$ cat src/rtl/riscv_muldiv_unit.sv
// Iterative RISC-V M-extension unit: shift-add multiply (MUL_STEP bits/cycle) and
// restoring divide (1 bit/cycle), with valid/ready handshake and flush abort.
module riscv_muldiv_unit #(
    parameter int unsigned XLEN     = 32,
    parameter int unsigned MUL_STEP = 1
) (
    input  logic            clk,
    input  logic            reset,
    input  logic            req_valid,
    output logic            req_ready,
    input  logic [2:0]      funct3,
    input  logic [XLEN-1:0] data_in1,
    input  logic [XLEN-1:0] data_in2,
    output logic            resp_valid,
    input  logic            resp_ready,
    output logic [XLEN-1:0] data_toReg,
    output logic            busy,
    input  logic            flush
);
    localparam int unsigned CW = $clog2(XLEN);
    localparam int unsigned NM = XLEN / MUL_STEP;
    localparam int unsigned PW = XLEN + MUL_STEP;
    localparam logic [XLEN-1:0] MinNeg = {1'b1, {(XLEN-1){1'b0}}};

    typedef enum logic [2:0] {StIdle, StMul, StDiv, StFix, StDone} state_e;

    state_e              state_q, state_d;
    logic [CW-1:0]       cnt_q, cnt_d;
    logic [2:0]          op_q, op_d;
    logic                neg_res_q, neg_res_d;
    logic                neg_rem_q, neg_rem_d;
    logic                special_q, special_d;
    logic [XLEN-1:0]     a_q, a_d;
    logic [XLEN-1:0]     b_q, b_d;
    logic [2*XLEN-1:0]   acc_q, acc_d;
    logic [XLEN-1:0]     res_q, res_d;

    logic                accept, sgn1, sgn2, div_zero, div_ovf;
    logic [XLEN-1:0]     mag1, mag2;
    logic [PW-1:0]       pp, mul_sum;
    logic [XLEN:0]       rem_shift, rem_sub;
    logic [2*XLEN-1:0]   prod_fix;
    logic [XLEN-1:0]     quo_fix, rem_fix, fix_res;

    assign req_ready  = (state_q == StIdle);
    assign busy       = req_valid | (state_q != StIdle);
    assign resp_valid = (state_q == StDone);
    assign data_toReg = resp_valid ? res_q : '0;
    assign accept     = req_valid & req_ready & ~flush;

    // Signed operands: MULH/MULHSU/DIV/REM for rs1, MULH/DIV/REM for rs2.
    assign sgn1 = data_in1[XLEN-1] & ((funct3[2] & ~funct3[0]) |
                  (~funct3[2] & (funct3[1] ^ funct3[0])));
    assign sgn2 = data_in2[XLEN-1] & ((funct3[2] & ~funct3[0]) | (funct3 == 3'b001));
    assign mag1 = sgn1 ? -data_in1 : data_in1;
    assign mag2 = sgn2 ? -data_in2 : data_in2;

    assign div_zero = funct3[2] & (data_in2 == '0);
    assign div_ovf  = funct3[2] & ~funct3[0] & (data_in1 == MinNeg) & (data_in2 == '1);

    // Right-shifting accumulator: add partial product into the high half, then shift.
    assign pp      = {{MUL_STEP{1'b0}}, b_q} * {{XLEN{1'b0}}, a_q[MUL_STEP-1:0]};
    assign mul_sum = {{MUL_STEP{1'b0}}, acc_q[2*XLEN-1:XLEN]} + pp;

    // rem_sub[XLEN] set means the trial subtraction borrowed, so restore.
    assign rem_shift = {acc_q[XLEN-1:0], a_q[XLEN-1]};
    assign rem_sub   = rem_shift - {1'b0, b_q};

    assign prod_fix = neg_res_q ? -acc_q : acc_q;
    assign quo_fix  = neg_res_q ? -a_q : a_q;
    assign rem_fix  = neg_rem_q ? -acc_q[XLEN-1:0] : acc_q[XLEN-1:0];

    always_comb begin
        fix_res = '0;
        if (op_q[2]) begin
            fix_res = op_q[1] ? rem_fix : quo_fix;
        end else begin
            fix_res = (op_q[1:0] == 2'b00) ? prod_fix[XLEN-1:0] : prod_fix[2*XLEN-1:XLEN];
        end
    end

    always_comb begin
        state_d   = state_q;
        cnt_d     = cnt_q;
        op_d      = op_q;
        neg_res_d = neg_res_q;
        neg_rem_d = neg_rem_q;
        special_d = special_q;
        a_d       = a_q;
        b_d       = b_q;
        acc_d     = acc_q;
        res_d     = res_q;
        unique case (state_q)
            StIdle: begin
                if (accept) begin
                    op_d      = funct3;
                    a_d       = mag1;
                    b_d       = mag2;
                    acc_d     = '0;
                    neg_res_d = sgn1 ^ sgn2;
                    neg_rem_d = sgn1;
                    special_d = 1'b0;
                    res_d     = '0;
                    if (div_zero) begin
                        special_d = 1'b1;
                        res_d     = funct3[1] ? data_in1 : '1;
                        state_d   = StFix;
                    end else if (div_ovf) begin
                        special_d = 1'b1;
                        res_d     = funct3[1] ? '0 : data_in1;
                        state_d   = StFix;
                    end else if (funct3[2]) begin
                        cnt_d   = CW'(XLEN - 1);
                        state_d = StDiv;
                    end else begin
                        cnt_d   = CW'(NM - 1);
                        state_d = StMul;
                    end
                end
            end
            StMul: begin
                acc_d = {mul_sum, acc_q[XLEN-1:MUL_STEP]};
                a_d   = a_q >> MUL_STEP;
                cnt_d = cnt_q - 1'b1;
                if (cnt_q == '0) state_d = StFix;
            end
            StDiv: begin
                a_d   = {a_q[XLEN-2:0], ~rem_sub[XLEN]};
                acc_d = {acc_q[2*XLEN-1:XLEN],
                         rem_sub[XLEN] ? rem_shift[XLEN-1:0] : rem_sub[XLEN-1:0]};
                cnt_d = cnt_q - 1'b1;
                if (cnt_q == '0) state_d = StFix;
            end
            StFix: begin
                if (!special_q) res_d = fix_res;
                state_d = StDone;
            end
            StDone: begin
                if (resp_ready) state_d = StIdle;
            end
            default: state_d = StIdle;
        endcase
        if (flush) state_d = StIdle;
    end

    always_ff @(posedge clk or negedge reset) begin
        if (!reset) begin
            state_q   <= StIdle;
            cnt_q     <= '0;
            op_q      <= '0;
            neg_res_q <= 1'b0;
            neg_rem_q <= 1'b0;
            special_q <= 1'b0;
            a_q       <= '0;
            b_q       <= '0;
            acc_q     <= '0;
            res_q     <= '0;
        end else begin
            state_q   <= state_d;
            cnt_q     <= cnt_d;
            op_q      <= op_d;
            neg_res_q <= neg_res_d;
            neg_rem_q <= neg_rem_d;
            special_q <= special_d;
            a_q       <= a_d;
            b_q       <= b_d;
            acc_q     <= acc_d;
            res_q     <= res_d;
        end
    end
endmodule

$ cat config.mk
export PLATFORM = ihp-sg13g2
export DESIGN_NAME = riscv_muldiv_unit
export DESIGN_NICKNAME = d
export VERILOG_FILES = /design/src/rtl/riscv_muldiv_unit.sv
export SDC_FILE = /design/constraint.sdc
export NUM_CORES = 1
export LEC_CHECK = 0
export BUFFER_PORTS_ARGS = -buffer_cell sg13g2_buf_2
export CORE_AREA = 35 35 361 364
export CTS_BUF_LIST = sg13g2_buf_8
export DETAILED_ROUTE_END_ITERATION = 10
export DIE_AREA = 0 0 396 399
export SLEW_MARGIN = 10
export SYNTH_ARGS = -nofsm -noshare
export SYNTH_HDL_FRONTEND = slang
export SYNTH_SLANG_ARGS = --single-unit
$ cat constraint.sdc
create_clock -name clk -period 4.6 [get_ports clk]
set_input_delay 0.23 -clock clk [delete_from_list [all_inputs] [get_ports clk]]
set_output_delay 0.23 -clock clk [all_outputs]
set_load 0.02 [all_outputs]
# After elaboration in Yosys (flattened, before gate mapping)
# Cells that the tools add are included.
dict set report totals {
  wordCells 104
  out_inout_bits 35
  regBits 174
}
dict set report classes {
  reduce_logical 16
  n_eq_ne 14
  n_addsub 8
  n_mux 35
  n_mul 1
  bitwise_logic 19
}
# operator n
set op_table {}
lappend op_table {{32-bit two-way mux} 16}
lappend op_table {{64-bit case mux with 3 select lines} 1}
lappend op_table {{64-bit two-way mux} 2}
lappend op_table {{32-bit negation} 4}
lappend op_table {{32-bit case mux with 3 select lines} 1}
lappend op_table {{32-bit equality test, second input constant} 2}
lappend op_table {{64-bit negation} 1}
lappend op_table {{32-bit case mux with 2 select lines} 1}
lappend op_table {{32-bit by 33-bit adder with 33-bit output} 1}
lappend op_table {{32-bit by 1-bit multiplier with 33-bit output} 1}
lappend op_table {{33-bit by 32-bit subtractor with 33-bit output} 1}
lappend op_table {{32-bit logical NOT} 1}
lappend op_table {{5-bit two-way mux} 3}
lappend op_table {{3-bit two-way mux} 4}
lappend op_table {{3-bit case mux with 4 select lines} 1}
lappend op_table {{5-bit case mux with 2 select lines} 1}
lappend op_table {{1-bit AND} 9}
lappend op_table {{3-bit by 1-bit != test with 1-bit output, second input constant} 3}
lappend op_table {{3-bit AND reduction} 3}
lappend op_table {{3-bit by 1-bit equality test with 1-bit output, second input constant} 2}
lappend op_table {{3-bit by 2-bit equality test with 1-bit output, second input constant} 2}
lappend op_table {{2-bit two-way mux} 3}
lappend op_table {{2-bit != test, second input constant} 3}
lappend op_table {{2-bit nonzero test} 3}
lappend op_table {{other kinds (14)} 24}

# Longest topological paths before layout
# Gate-level depths: netlist (run 1).
dict set report logic_depth {
  ltp_word 9
  ltp_mapped 19
}

# Worst setup path before layout (run 1)
# OpenSTA, ideal clock, no wires.
dict set report synth_path {
  path_kind {in2reg}
  start {in data_in2[1]}
  end {reg res_q[20]}
  t_arrival_ns 2.325
  path_buffers 6
  stages 18
  path_slack_ns 2.147
  path_cell_list {buf_4 -> or4_1 -> buf_1 -> or4_1 -> nor4_1 -> nand3b_1 -> nor2_2 -> nand4_1 -> or4_1 -> buf_1 -> nor3_1 -> and2_1 -> buf_4 -> and2_1 -> buf_4 -> buf_8 -> a22oi_1 -> o21ai_1}
}
dict set report synth_via {
  elab_chain_cells 6
}
# item line_no
set synth_lines {}
lappend synth_lines {{start: declaration} 13} ;# input logic [XLEN-1:0] data_in2,
lappend synth_lines {{32-bit equality test} 59} ;# assign div_ovf = funct3[2] & ~funct3[0] & (data_in1 == MinNeg) & (data_in2 == '1);
lappend synth_lines {{1-bit AND} 59}
lappend synth_lines {{32-bit two-way mux} 108} ;# end else if (div_ovf) begin
lappend synth_lines {{32-bit two-way mux *} 104} ;# if (div_zero) begin
lappend synth_lines {{32-bit two-way mux *} 95} ;# if (accept) begin
lappend synth_lines {{32-bit case mux with 2 select lines *} 93} ;# unique case (state_q)
lappend synth_lines {{end signal: assignment} 168} ;# res_q <= res_d;
lappend synth_lines {{end: declaration} 36} ;# logic [XLEN-1:0] res_q, res_d;
# Every way passes the cells marked *; elsewhere a longest branch is shown, timed or not. The select of a mux whose other input is x is not followed.
# A chain may end at the register's enable or synchronous reset.

# Worst setup path in the final report (run 1)
dict set report layout_path {
  start {reg acc_q[0]}
  end {reg res_q[31]}
}
dict set report layout_via {
  elab_chain_cells 6
}
# item line_no
set layout_lines {}
lappend layout_lines {{start: declaration} 35} ;# logic [2*XLEN-1:0] acc_q, acc_d;
lappend layout_lines {{start signal: assignment} 156} ;# acc_q <= '0;
lappend layout_lines {{start signal: assignment} 167} ;# acc_q <= acc_d;
lappend layout_lines {{64-bit negation / 32-bit negation (equally long branches)} {69, 71}}
lappend layout_lines {{64-bit two-way mux / 32-bit two-way mux (equally long branches)} {69, 71}}
lappend layout_lines {{32-bit two-way mux (on tied branches)} {78, 76}}
lappend layout_lines {{32-bit two-way mux *} 75} ;# if (op_q[2]) begin
lappend layout_lines {{32-bit two-way mux *} 135} ;# if (!special_q) res_d = fix_res;
lappend layout_lines {{32-bit case mux with 2 select lines *} 93}
# Marked as above.

==> summary.txt, run 1 <==
Power and ir drop
  • Power per cell area: between 300 and 400 mW/mm2
  • Overall Power: 10.4 mW
  • P_leak: 4680 nW
  • Maximum vdd drop: 17.3 mV

STA
  • Endpoints failing setup: 0
  • Max-slew violations: 0
  • Clk_skew: ~16 ps
  • Fin Setup TNS: 0 ps
  • Max transition margin: 0.730
  • Max-fanout violation count: 1
  • Period Utilization, post-route: 0.684
  • RSZ-0062 raised after global routing: no
  • Max Clock Freq: approximately 0.32 GHz
  • Final hold slack: 116 ps
  • Final hold violations: 0
  • Slew @ Worst Pin: 676 ps
  • Minimum clock period: between 3000 and 4000 ps

Routing
  • Drt first pass iters: 5
  • DRC: 0
  • DR iter-0 viols: between 1000 and 1500
  • Wire per inst: 30.2 um
  • Post-route ant nets: 0
  • Total Wirelength: around 80000 um
  • Vias: between 15000 and 20000
  • DR vias/cell: 6.59

Die
  • Core region area: 0.106 mm2
  • # rows: between 80 and 90
  • N_taps: 0
  • Starting Density: 0.298
  • Die height: around 400 um
  • Total die area: approximately 0.16 mm2
  • Die X: 396 um
  • Top Ports: 107

Place
  • GPL Wtd Cong: roughly 0.51
  • I/O Buffers: 106
  • HPWL Detailed: 66100 um

CTS
  • TritonCTS clock tree: done
  • Inserted Clock Buffers: 49
  • Worst-path clk slew: approximately 30 ps
  • Clock Latency Late Sink: approximately 330 ps
  • Clock root buffer master: buf_8
  • Htree depth: 5
  • Clock Path Buffers: 3
  • Sink Count: 174

Synth
  • Synth top area share: 0.270
  • Netlist cell types: 32
  • Area leader, netlist: dfrbpq_1
  • Synthesized cell area: about 0.032 mm2
  • FF+latch count, synth: 174
  • Mapped Cells: 2587
  • Seq/Total Area, Yosys: 0.270
  • Post-Syn Nets: ~2700
  • YS warnings: 1
  • Synthesized area per cell: 12.2 um2
  • Top post-synthesis cells by area: dfrbpq_1 27%, xnor2_1 9.9%, o21ai_1 9.9%, buf_1 7.4%, nand2_1 6.9%

Worst setup path
  • Critical path buffer and inverter count: 1
  • Arrival @ worst endpoint: 3340 ps
  • Critical path's top delay family: simple AND/OR/NAND/NOR gates
  • Crit path kind: reg -> reg
  • Crit path required time: 4790 ps
  • Setup crit end kind: flop
  • Crit-path max FO: 8
  • Worst path cell trace: buf_1 > or4_1 > nor4_2 > nand3_1 > nor4_2 > nand4_1 > nor3_2 > nand4_1 > nor2_2 > a21oi_1 > xnor2_1 > o21ai_1 > o21ai_1 > a221oi_1
  • CP max stage cell: nand3_1
  • Crit path launch type: flop
  • CP peak stage delay: ~380 ps

Global route
  • Metal2 Track Usage GR: 0.145
  • GRT Util Overall: 0.0645
  • Initial antenna violation count: 0
  • First-pass GRT wire length: 121000 um
  • Largest net degree at the start of global routing: 17
  • Global route hottest layer: Metal2
  • Number of global-route vias before repair: around 17000
  • GR Layer Usage Metal3: 0.115
  • Total gr overflow: 0
  • Grt Metal4 use: 0.000394

Layout
  • Most common cell after layout, fill and taps aside: o21ai_1
  • Nets: 2707
  • Commonest non-fill, non-tap cells in the layout: 343 x o21ai_1, 301 x nand2_1, 248 x buf_1
  • Area Growth Syn to Fin: 3.94%
  • # fillers: roughly 7300
  • Ant diodes: 0
  • Util after Layout: 0.309
  • Share of cells above drive strength 1: 0.0616

Outcome
  • Violated checks: max-fanout violations
  • Status: complete, but fails checks

Hold path
  • Hold Crit Class: in -> reg

Run
  • Total of max-cap violations: 0
area by class of cell:
cell class	count	area, um2	area share
Clock inverter	14	76.2	0.00233
Multi-Input combinational cell	1949	19700	0.600
Sequential cell	174	8520	0.260
Timing Repair Buffer	355	2780	0.0848
Inverter	106	577	0.0176
Clock buffer	49	1160	0.0353
path summary, 6_finish.rpt:
check,from,to,slack (ps),depth (start not counted)
min in group asynchronous,reset,a_q[6]$_DFFE_PN0P_,360,2
worst min register to register,res_q[10]$_DFFE_PN0P_,res_q[10]$_DFFE_PN0P_,280,2
worst max-delay path,acc_q[0]$_DFFE_PN0P_,res_q[31]$_DFFE_PN0P_,1450,14
max in group asynchronous,reset,res_q[19]$_DFFE_PN0P_,3390,5
worst max register to register,acc_q[0]$_DFFE_PN0P_,res_q[31]$_DFFE_PN0P_,1450,14
worst min-delay path,resp_ready,state_q[2]$_DFFE_PN0P_,120,3
per-stage QoR:
| stage | area, um2 | std cells | setup slack (ps) |
|---|---|---|---|
| after floorplan | 31500 | 2587 | 2150 |
| after global placement | 31500 | 2583 | 1550 |
| after detailed placement | 31500 | 2583 | 1460 |
| after CTS | 32800 | 2647 | 1490 |
| after global routing | 32800 | 2647 | 1150 |
| final | 32800 | 2647 | 1450 |
registers in the layout (all words and copies together) (netlist names):
signal	flops
op_q	3
cnt_q	5
special_q	1
neg_res_q	1
state_q	3
b_q	32
a_q	32
neg_rem_q	1
acc_q	64
res_q	32
power by group:
| part | switching [mW] | total, mW | internal [mW] |
|---|---|---|---|
| registers | 0.543 | 3.40 | 2.86 |
| logic | 3.49 | 5.71 | 2.21 |
| clock network | 0.491 | 1.28 | 0.789 |
worst register-to-register path, delay by kind of cell (launching register included):
kind	cells	stage delay [ps]
XOR/XNOR	1	100
buffers and inverters	1	160
AO/OA/AOI/OAI	4	410
flip-flops	1	220
AND/OR/NAND/NOR	8	2140
Yosys cell counts:
| cell type | n |
|---|---|
| xnor2_1 | 215 |
| buf_4 | 9 |
| xor2_1 | 81 |
| a221oi_1 | 28 |
| nor4_1 | 27 |
| or3_1 | 20 |
| buf_2 | 22 |
| nor2_2 | 3 |
| and2_1 | 63 |
| a21oi_1 | 141 |
| and3_1 | 20 |
| or4_1 | 16 |
| inv_1 | 106 |
| nor3_2 | 1 |
| nand2_1 | 301 |
| a21o_1 | 29 |
| nand2b_1 | 72 |
| nand4_1 | 28 |
| a22oi_1 | 115 |
| o21ai_1 | 343 |
| nand3b_1 | 7 |
| nor3_1 | 68 |
| mux2_1 | 38 |
| buf_8 | 4 |
| nand3_1 | 56 |
| nor2b_1 | 41 |
| or2_1 | 32 |
| nor4_2 | 4 |
| buf_1 | 323 |
| dfrbpq_1 | 174 |
| nor2_1 | 194 |
| and4_1 | 6 |
repair_timing:
action	4_1_cts	5_1_grt
hold endpoints to repair	1	0
setup buffers	0	0
resized for setup	0	0
hold buffers	1	0
endpoints found under the setup margin	0	0
layer usage:
layer / wire, um / vias to the layer above / part of all wire
Metal1: - / 8839 / -
Metal2: 38000 / 8161 / 0.47
Metal3: 39200 / 443 / 0.49
Metal4: 2720 / 6 / 0.034
Metal5: 42 / - / 0.00053
logic make-up (layout without fill, tap and decap cells):
kind of cell,after synthesis,count (layout),synth area share
AO/OA/AOI/OAI,656,656,0.203
XOR/XNOR,296,296,0.136
AND/OR/NAND/NOR,959,959,0.262
multiplexers,38,38,0.0219
flip-flops,174,174,0.270
buffers and inverters,464,524,0.106
No activity file was read; power rests on OpenSTA's default activity.
==> run 2: changes to the inputs <==
Clock period 4.6 ns to 2.6 ns, I/O delays scaled along.
==> run 2 against run 1 <==
Net effect:
- the flow still finishes with violations (max-fanout violations)
- combinational power is 87% higher
- worst hold slack lost 67 ps
- clock skew fell by 2.1 ps
- non-clock buffer count is 110 higher
- fmax grew 28%
- via count grew 1.8%
- sequential share of layout area fell by 0.77 points
- sequential power is 76% higher
- die area did not move
- setup slack got worse by 1300 ps
- count of clock-buffer cells in the layout unchanged
- global-route usage rose by 0.14 points
- critical path type unchanged
- highest routed layer unchanged
==> summary.txt, run 2 (synthesis results as in run 1) <==
STA
  • Slew @ Worst Pin: 655 ps (-20.5 ps)
  • Endpoints failing setup: 0 (unchanged)
  • Clk_skew: 13.6 ps (-2.06 ps)
  • Final hold violations: 0 (unchanged)
  • Max-slew violations: 0 (unchanged)
  • Max Clock Freq: 0.407 GHz (+28%)
  • Period Utilization, post-route: 0.945 (+0.261)
  • Max-fanout violation count: 1 (unchanged)
  • Setup ws final: 143 ps (-1310 ps)
  • Max transition margin: 0.739 (+0.00817)
  • Minimum clock period: 2460 ps (-690 ps)
  • Fin Setup TNS: 0 ps (unchanged)

Worst setup path
  • Cell mode on critical path: o21ai_1
  • RR Startpoint: acc_q[9]$_DFFE_PN0P_
  • Crit path required time: 2800 ps (-1990 ps)
  • FF-to-FF path depth: 16 (+2)
  • Critical path's top delay family: simple AND/OR/NAND/NOR gates
  • Worst path cell trace: buf_2 > nand2b_1 > o21ai_1 > and2_1 > nand3_1 > or4_1 > a22oi_1 > nor3_1 > or4_1 > o21ai_1 > nand3_1 > buf_1 > buf_1 > o21ai_1 > and2_1 > o21ai_1
  • Crit-path max FO: 8 (unchanged)
  • Setup crit end kind: flop
  • CP max stage cell: or4_1
  • Critical path buffer and inverter count: 3 (+2)
  • Crit path launch type: flop
  • R2R setup slack: 140 ps (-1310 ps)
  • Crit path kind: reg -> reg
  • Reg-to-reg endpoint: acc_q[28]$_DFFE_PN0P_
  • CP peak stage delay: 300 ps (-80 ps)
  • Arrival @ worst endpoint: 2660 ps (-680 ps)

Outcome
  • Violated checks: max-fanout violations
  • Status: complete, but fails checks

Routing
  • DR vias/cell: 6.44 (-2.3%)
  • DRC: 0 (unchanged)
  • Total Wirelength: 82100 um (+2.7%)
  • Wire per inst: 29.8 um (-1.4%)
  • Drt first pass iters: 5 (unchanged)
  • Routed Metal2 length: 38900 um (+2.4%)
  • DR iter-0 viols: 1009 (-12%)
  • Vias: 17764 (+1.8%)
  • Post-route ant nets: 0 (unchanged)
  • Metal4 WL: 3380 um (+24%)
  • Metal3 wire length: 39900 um (+1.6%)

CTS
  • Clock Path Buffers: 3 (unchanged)
  • Clock Latency Late Sink: 330 ps (about the same)
  • Inserted Clock Buffers: 49 (unchanged)
  • Clock root buffer master: buf_8
  • TritonCTS clock tree: done
  • Sink Count: 174 (unchanged)
  • Worst-path clk slew: 30 ps (about the same)
  • Htree depth: 5 (unchanged)

Place
  • HPWL Detailed: 68800 um (+4.1%)
  • I/O Buffers: 106 (unchanged)
  • Pre-CTS setup slack: -10.8 ps (-1470 ps)
  • GPL Wtd Cong: 0.527 (+3.6%)
  • Post-DP Area: 0.0324 mm2 (+2.8%)

Hold path
  • Hold Crit Class: in -> reg
  • Hold Path End: b_q[13]$_DFFE_PN0P_
  • Hold_sp: data_in2[13]
  • WHS Path Cells: 3 (unchanged)

Die
  • N_taps: 0 (unchanged)
  • Die height: 399 um (unchanged)
  • # rows: 86 (unchanged)
  • Top Ports: 107 (unchanged)
  • Total die area: 0.158 mm2 (unchanged)
  • Die X: 396 um (unchanged)
  • Core region area: 0.106 mm2 (unchanged)
  • Starting Density: 0.298 (unchanged)

Global route
  • First-pass GRT wire length: 123000 um (+1.8%)
  • Number of global-route vias before repair: 17532 (+1.0%)
  • GRT Util Overall: 0.0659 (+0.00142)
  • Total gr overflow: 0 (unchanged)
  • Largest net degree at the start of global routing: 17 (unchanged)
  • Initial antenna violation count: 0 (unchanged)

Layout
  • # fillers: 7251 (-0.041%)
  • Most common cell after layout, fill and taps aside: o21ai_1
  • Util after Layout: 0.319 (+0.00985)
  • Share of cells above drive strength 1: 0.0783 (+0.0168)
  • Area Growth Syn to Fin: 7.25%
  • Commonest non-fill, non-tap cells in the layout: 343 x o21ai_1, 322 x buf_1, 301 x nand2_1
  • Final Cell Area: 0.0338 mm2 (+3.2%)
  • Max reg flops: 64 (unchanged)
  • Storage cell area: 0.00854 mm2 (+0.15%)
  • Ant diodes: 0 (unchanged)
  • Nets: 2817 (+4.1%)
  • Multi-input gate area: 0.0197 mm2 (+0.31%)
  • Biggest register: acc_q

Power and ir drop
  • Combinational Power Share: 0.567 (+0.018)
  • Cell internal pwr: 10.7 mW (+83%)
  • P_leak: 4620 nW (-1.3%)
  • Flop pwr share: 0.315 (-0.012)
  • Power per cell area: 561 mW/mm2 (+77%)
  • Sw frac: 0.434 (-0.00209)
  • Maximum vdd drop: 26.1 mV (+51%)
  • Clock share of power: 0.119 (-0.005)
  • Net Switching: 8.23 mW (+82%)

Run
  • Total of max-cap violations: 0 (unchanged)
-- run 2: what timing repair did --
action / CTS / global route
setup endpoints to repair: 0 / 26
setup buffers: 0 / 6
hold buffers: 3 / 0
gates resized for setup: 0 / 20
endpoints found under the hold margin: 4 / 0
-- run 2: final cells by class --
class / instances / area share
Timing Repair Buffer: 465 / 0.111
Sequential cell: 174 / 0.252
Inverter: 106 / 0.0171
Clock inverter: 14 / 0.00225
Multi-Input combinational cell: 1949 / 0.583
Clock buffer: 49 / 0.0342
-- run 2: worst max path at each step --
| stage | from | end | slack, ps | cells after the start |
|---|---|---|---|---|
| 4_1_cts | a_q[0]$_DFFE_PN0P_ | acc_q[57]$_DFFE_PN0P_ | 110 | 17 |
| 3_3_place_gp | data_in2[1] | res_q[29]$_DFFE_PN0P_ | 30 | 14 |
| 3_5_place_dp | data_in2[1] | res_q[29]$_DFFE_PN0P_ | -10 | 14 |
| 2_1_floorplan | acc_q[0]$_DFFE_PN0P_ | res_q[31]$_DFFE_PN0P_ | 240 | 17 |
| 5_1_grt | b_q[19]$_DFFE_PN0P_ | acc_q[4]$_DFFE_PN0P_ | -10 | 15 |
| 6_report | acc_q[9]$_DFFE_PN0P_ | acc_q[28]$_DFFE_PN0P_ | 140 | 16 |
-- run 2: layer usage --
layer / global-route usage / up-vias / part of all wire
Metal3: 0.117 / 503 / 0.49
Metal5: 0 / - / 0.00028
Metal4: 0.00124 / 4 / 0.041
Metal1: - / 9070 / -
Metal2: 0.149 / 8187 / 0.47
-- run 2: power by group through the flow --
stage	logic (mW)	clock network [mW]	registers (mW)
2_1_floorplan	8.43	0	5.20
3_3_place_gp	10.5	0	5.96
3_5_place_dp	10.6	0	5.97
4_1_cts	10.6	2.26	5.94
5_1_grt	11.9	2.39	6.09
6_report	10.7	2.25	5.97
-- run 2: worst min-delay path: stages --
cell	delay, ps
buf_2	80
xnor2_1	80
o21ai_1	50
-- run 2: stage by stage --
stage | std cells | hold slack, ps | total power, mW
6_report | 2757 | 49.9 | 19.0
5_1_grt | 2757 | 12.9 | 20.4
4_1_cts | 2751 | 2.81 | 18.8
3_5_place_dp | 2685 | 275 | 16.5
3_3_place_gp | 2685 | 269 | 16.4
2_1_floorplan | 2587 | 227 | 13.6
==> run 3: changes to the inputs <==
Settings changed: MAX_ROUTING_LAYER from default to Metal4.
==> run 3 against run 2 <==
Net effect:
- the flow still finishes with violations (max-fanout violations)
- wire length is essentially flat
- fmax decreased by 0.26%
- critical path depth is 1 lower
- register-to-register slack hardly changed
- critical path type unchanged
- largest cell class unchanged
- highest routed layer is now Metal4
==> summary.txt, run 3 (synthesis results as in run 1) <==
Worst setup path
  • Arrival @ worst endpoint: 2660 ps (about the same)
  • Reg-to-reg endpoint: acc_q[28]$_DFFE_PN0P_
  • Crit path launch type: flop
  • RR Startpoint: b_q[1]$_DFFE_PN0P_
  • Setup crit end kind: flop
  • Crit path required time: 2800 ps (about the same)
  • Crit-path max FO: 8 (unchanged)
  • Crit path kind: reg -> reg
  • R2R setup slack: 140 ps (about the same)
  • FF-to-FF path depth: 15 (-1)

Hold path
  • WHS Path Cells: 3 (unchanged)
  • Hold_sp: data_in2[13]
  • Hold Crit Class: in -> reg
  • Hold Path End: b_q[13]$_DFFE_PN0P_

Place
  • GPL Wtd Cong: 0.654 (+24%)
  • I/O Buffers: 106 (unchanged)
  • Pre-CTS setup slack: -10.8 ps (unchanged)
  • Post-DP Area: 0.0324 mm2 (unchanged)
  • HPWL Detailed: 68800 um (unchanged)

Die
  • # rows: 86 (unchanged)
  • Core region area: 0.106 mm2 (unchanged)
  • Die X: 396 um (unchanged)
  • Starting Density: 0.298 (unchanged)
  • Total die area: 0.158 mm2 (unchanged)
  • Die height: 399 um (unchanged)
  • Top Ports: 107 (unchanged)
  • N_taps: 0 (unchanged)

Routing
  • DR iter-0 viols: 1096 (+8.6%)
  • Total Wirelength: 82100 um (about the same)
  • DRC: 0 (unchanged)
  • Post-route ant nets: 0 (unchanged)
  • Drt first pass iters: 5 (unchanged)
  • Vias: 17733 (-0.17%)
  • DR vias/cell: 6.43 (-0.17%)
  • Wire per inst: 29.8 um (about the same)

STA
  • Max-fanout violation count: 1 (unchanged)
  • Minimum clock period: 2460 ps (+6.35 ps)
  • Max transition margin: 0.731 (-0.00768)
  • Final hold slack: 54.5 ps (+4.62 ps)
  • Clk_skew: 12.2 ps (-1.38 ps)
  • Final hold violations: 0 (unchanged)
  • Max Clock Freq: 0.406 GHz (-0.26%)
  • Max-slew violations: 0 (unchanged)
  • Slew @ Worst Pin: 675 ps (+19.3 ps)
  • Period Utilization, post-route: 0.947 (+0.00244)
  • Setup ws final: 137 ps (-6.35 ps)
  • Endpoints failing setup: 0 (unchanged)

Run
  • Total of max-cap violations: 0 (unchanged)

Power and ir drop
  • Power per cell area: 561 mW/mm2 (about the same)
  • Maximum vdd drop: 26.1 mV (+0.22%)
  • P_leak: 4620 nW (about the same)
  • Overall Power: 19.0 mW (about the same)

Layout
  • Area Growth Syn to Fin: 7.21% (about the same)
  • Most common cell after layout, fill and taps aside: o21ai_1
  • Nets: 2817 (unchanged)
  • Final Cell Area: 0.0338 mm2 (about the same)
  • Max reg flops: 64 (unchanged)
  • Biggest register: acc_q
  • Ant diodes: 0 (unchanged)
  • Share of cells above drive strength 1: 0.0780 (-0.000363)
  • # fillers: 7252 (+0.014%)
  • Commonest non-fill, non-tap cells in the layout: 343 x o21ai_1, 322 x buf_1, 301 x nand2_1

Global route
  • Largest net degree at the start of global routing: 17 (unchanged)
  • Number of global-route vias before repair: 17544 (+0.068%)
  • GRT Util Overall: 0.0909 (+0.0250)
  • Initial antenna violation count: 0 (unchanged)
  • First-pass GRT wire length: 123000 um (+0.16%)
  • Total gr overflow: 0 (unchanged)

Outcome
  • Status: complete, but fails checks
  • Violated checks: max-fanout violations

CTS
  • Clock Latency Late Sink: 330 ps (about the same)
  • Clock Path Buffers: 3 (unchanged)
  • Worst-path clk slew: 30 ps (about the same)
  • Htree depth: 5 (unchanged)
  • Clock root buffer master: buf_8
  • Inserted Clock Buffers: 49 (unchanged)
  • Sink Count: 174 (unchanged)
  • TritonCTS clock tree: done
run 3: changes by cell type in the layout (fill, tap and decap cells not counted):
cell	delta
nor4_1	+1
nor4_2	-1
run 3: per-layer routing:
metal | global-route usage | up-vias | routed length, um
Metal1 | - | 9067 | -
Metal2 | 0.149 | 8179 | 38900
Metal3 | 0.117 | 487 | 39900
Metal4 | 0.000841 | 0 | 3330
Metal5 | - | - | 0
run 3: final cells by class:
cell class / count / area [um2] / area share
multi-input combinational: 1949 / 19700 / 0.583
clock buffer: 49 / 1160 / 0.0342
inverter: 106 / 579 / 0.0171
clock inverter: 14 / 76.2 / 0.00225
sequential: 174 / 8540 / 0.253
timing repair buffer: 465 / 3740 / 0.111
run 3: worst max-delay path by stage:
stage,start,end,slack (ps),depth (start not counted)
after floorplan,acc_q[0]$_DFFE_PN0P_,res_q[31]$_DFFE_PN0P_,240,17
after global placement,data_in2[1],res_q[29]$_DFFE_PN0P_,30,14
after detailed placement,data_in2[1],res_q[29]$_DFFE_PN0P_,-10,14
after CTS,a_q[0]$_DFFE_PN0P_,acc_q[57]$_DFFE_PN0P_,110,17
after global routing,b_q[19]$_DFFE_PN0P_,acc_q[4]$_DFFE_PN0P_,-10,15
final,b_q[1]$_DFFE_PN0P_,acc_q[28]$_DFFE_PN0P_,140,15
run 3: what timing repair did:
item	in CTS	in global routing
setup buffers	0	6
setup endpoints to repair	0	23
gates resized for setup	0	19
hold buffers	3	0
endpoints found under the hold margin	4	0
run 3: where the power goes:
group	switching [mW]	internal, mW
Sequential	0.913	5.06
Combinational	6.46	4.27
Clock	0.849	1.40
run 3: critical path: stages (launching register included):
cell      delay (ps)
dfrbpq_1         260
nor2b_1          170
a221oi_1          90
o21ai_1          160
a21oi_1          100
or4_1            250
a22oi_1          180
nor3_1            90
or4_1            260
o21ai_1           80
nand3_1          150
buf_1            180
buf_1            110
o21ai_1           90
and2_1           100
o21ai_1           50
run 3: stage by stage:
| stage | setup TNS, ps | instances | utilization |
|---|---|---|---|
| floorplan | 0 | 2587 | - |
| global placement | 0 | 2685 | 0.306 |
| detailed placement | -10.8 | 2685 | 0.306 |
| CTS | 0 | 2751 | 0.318 |
| global route | -20.1 | 2757 | 0.319 |
| finish | 0 | 2757 | 0.319 |
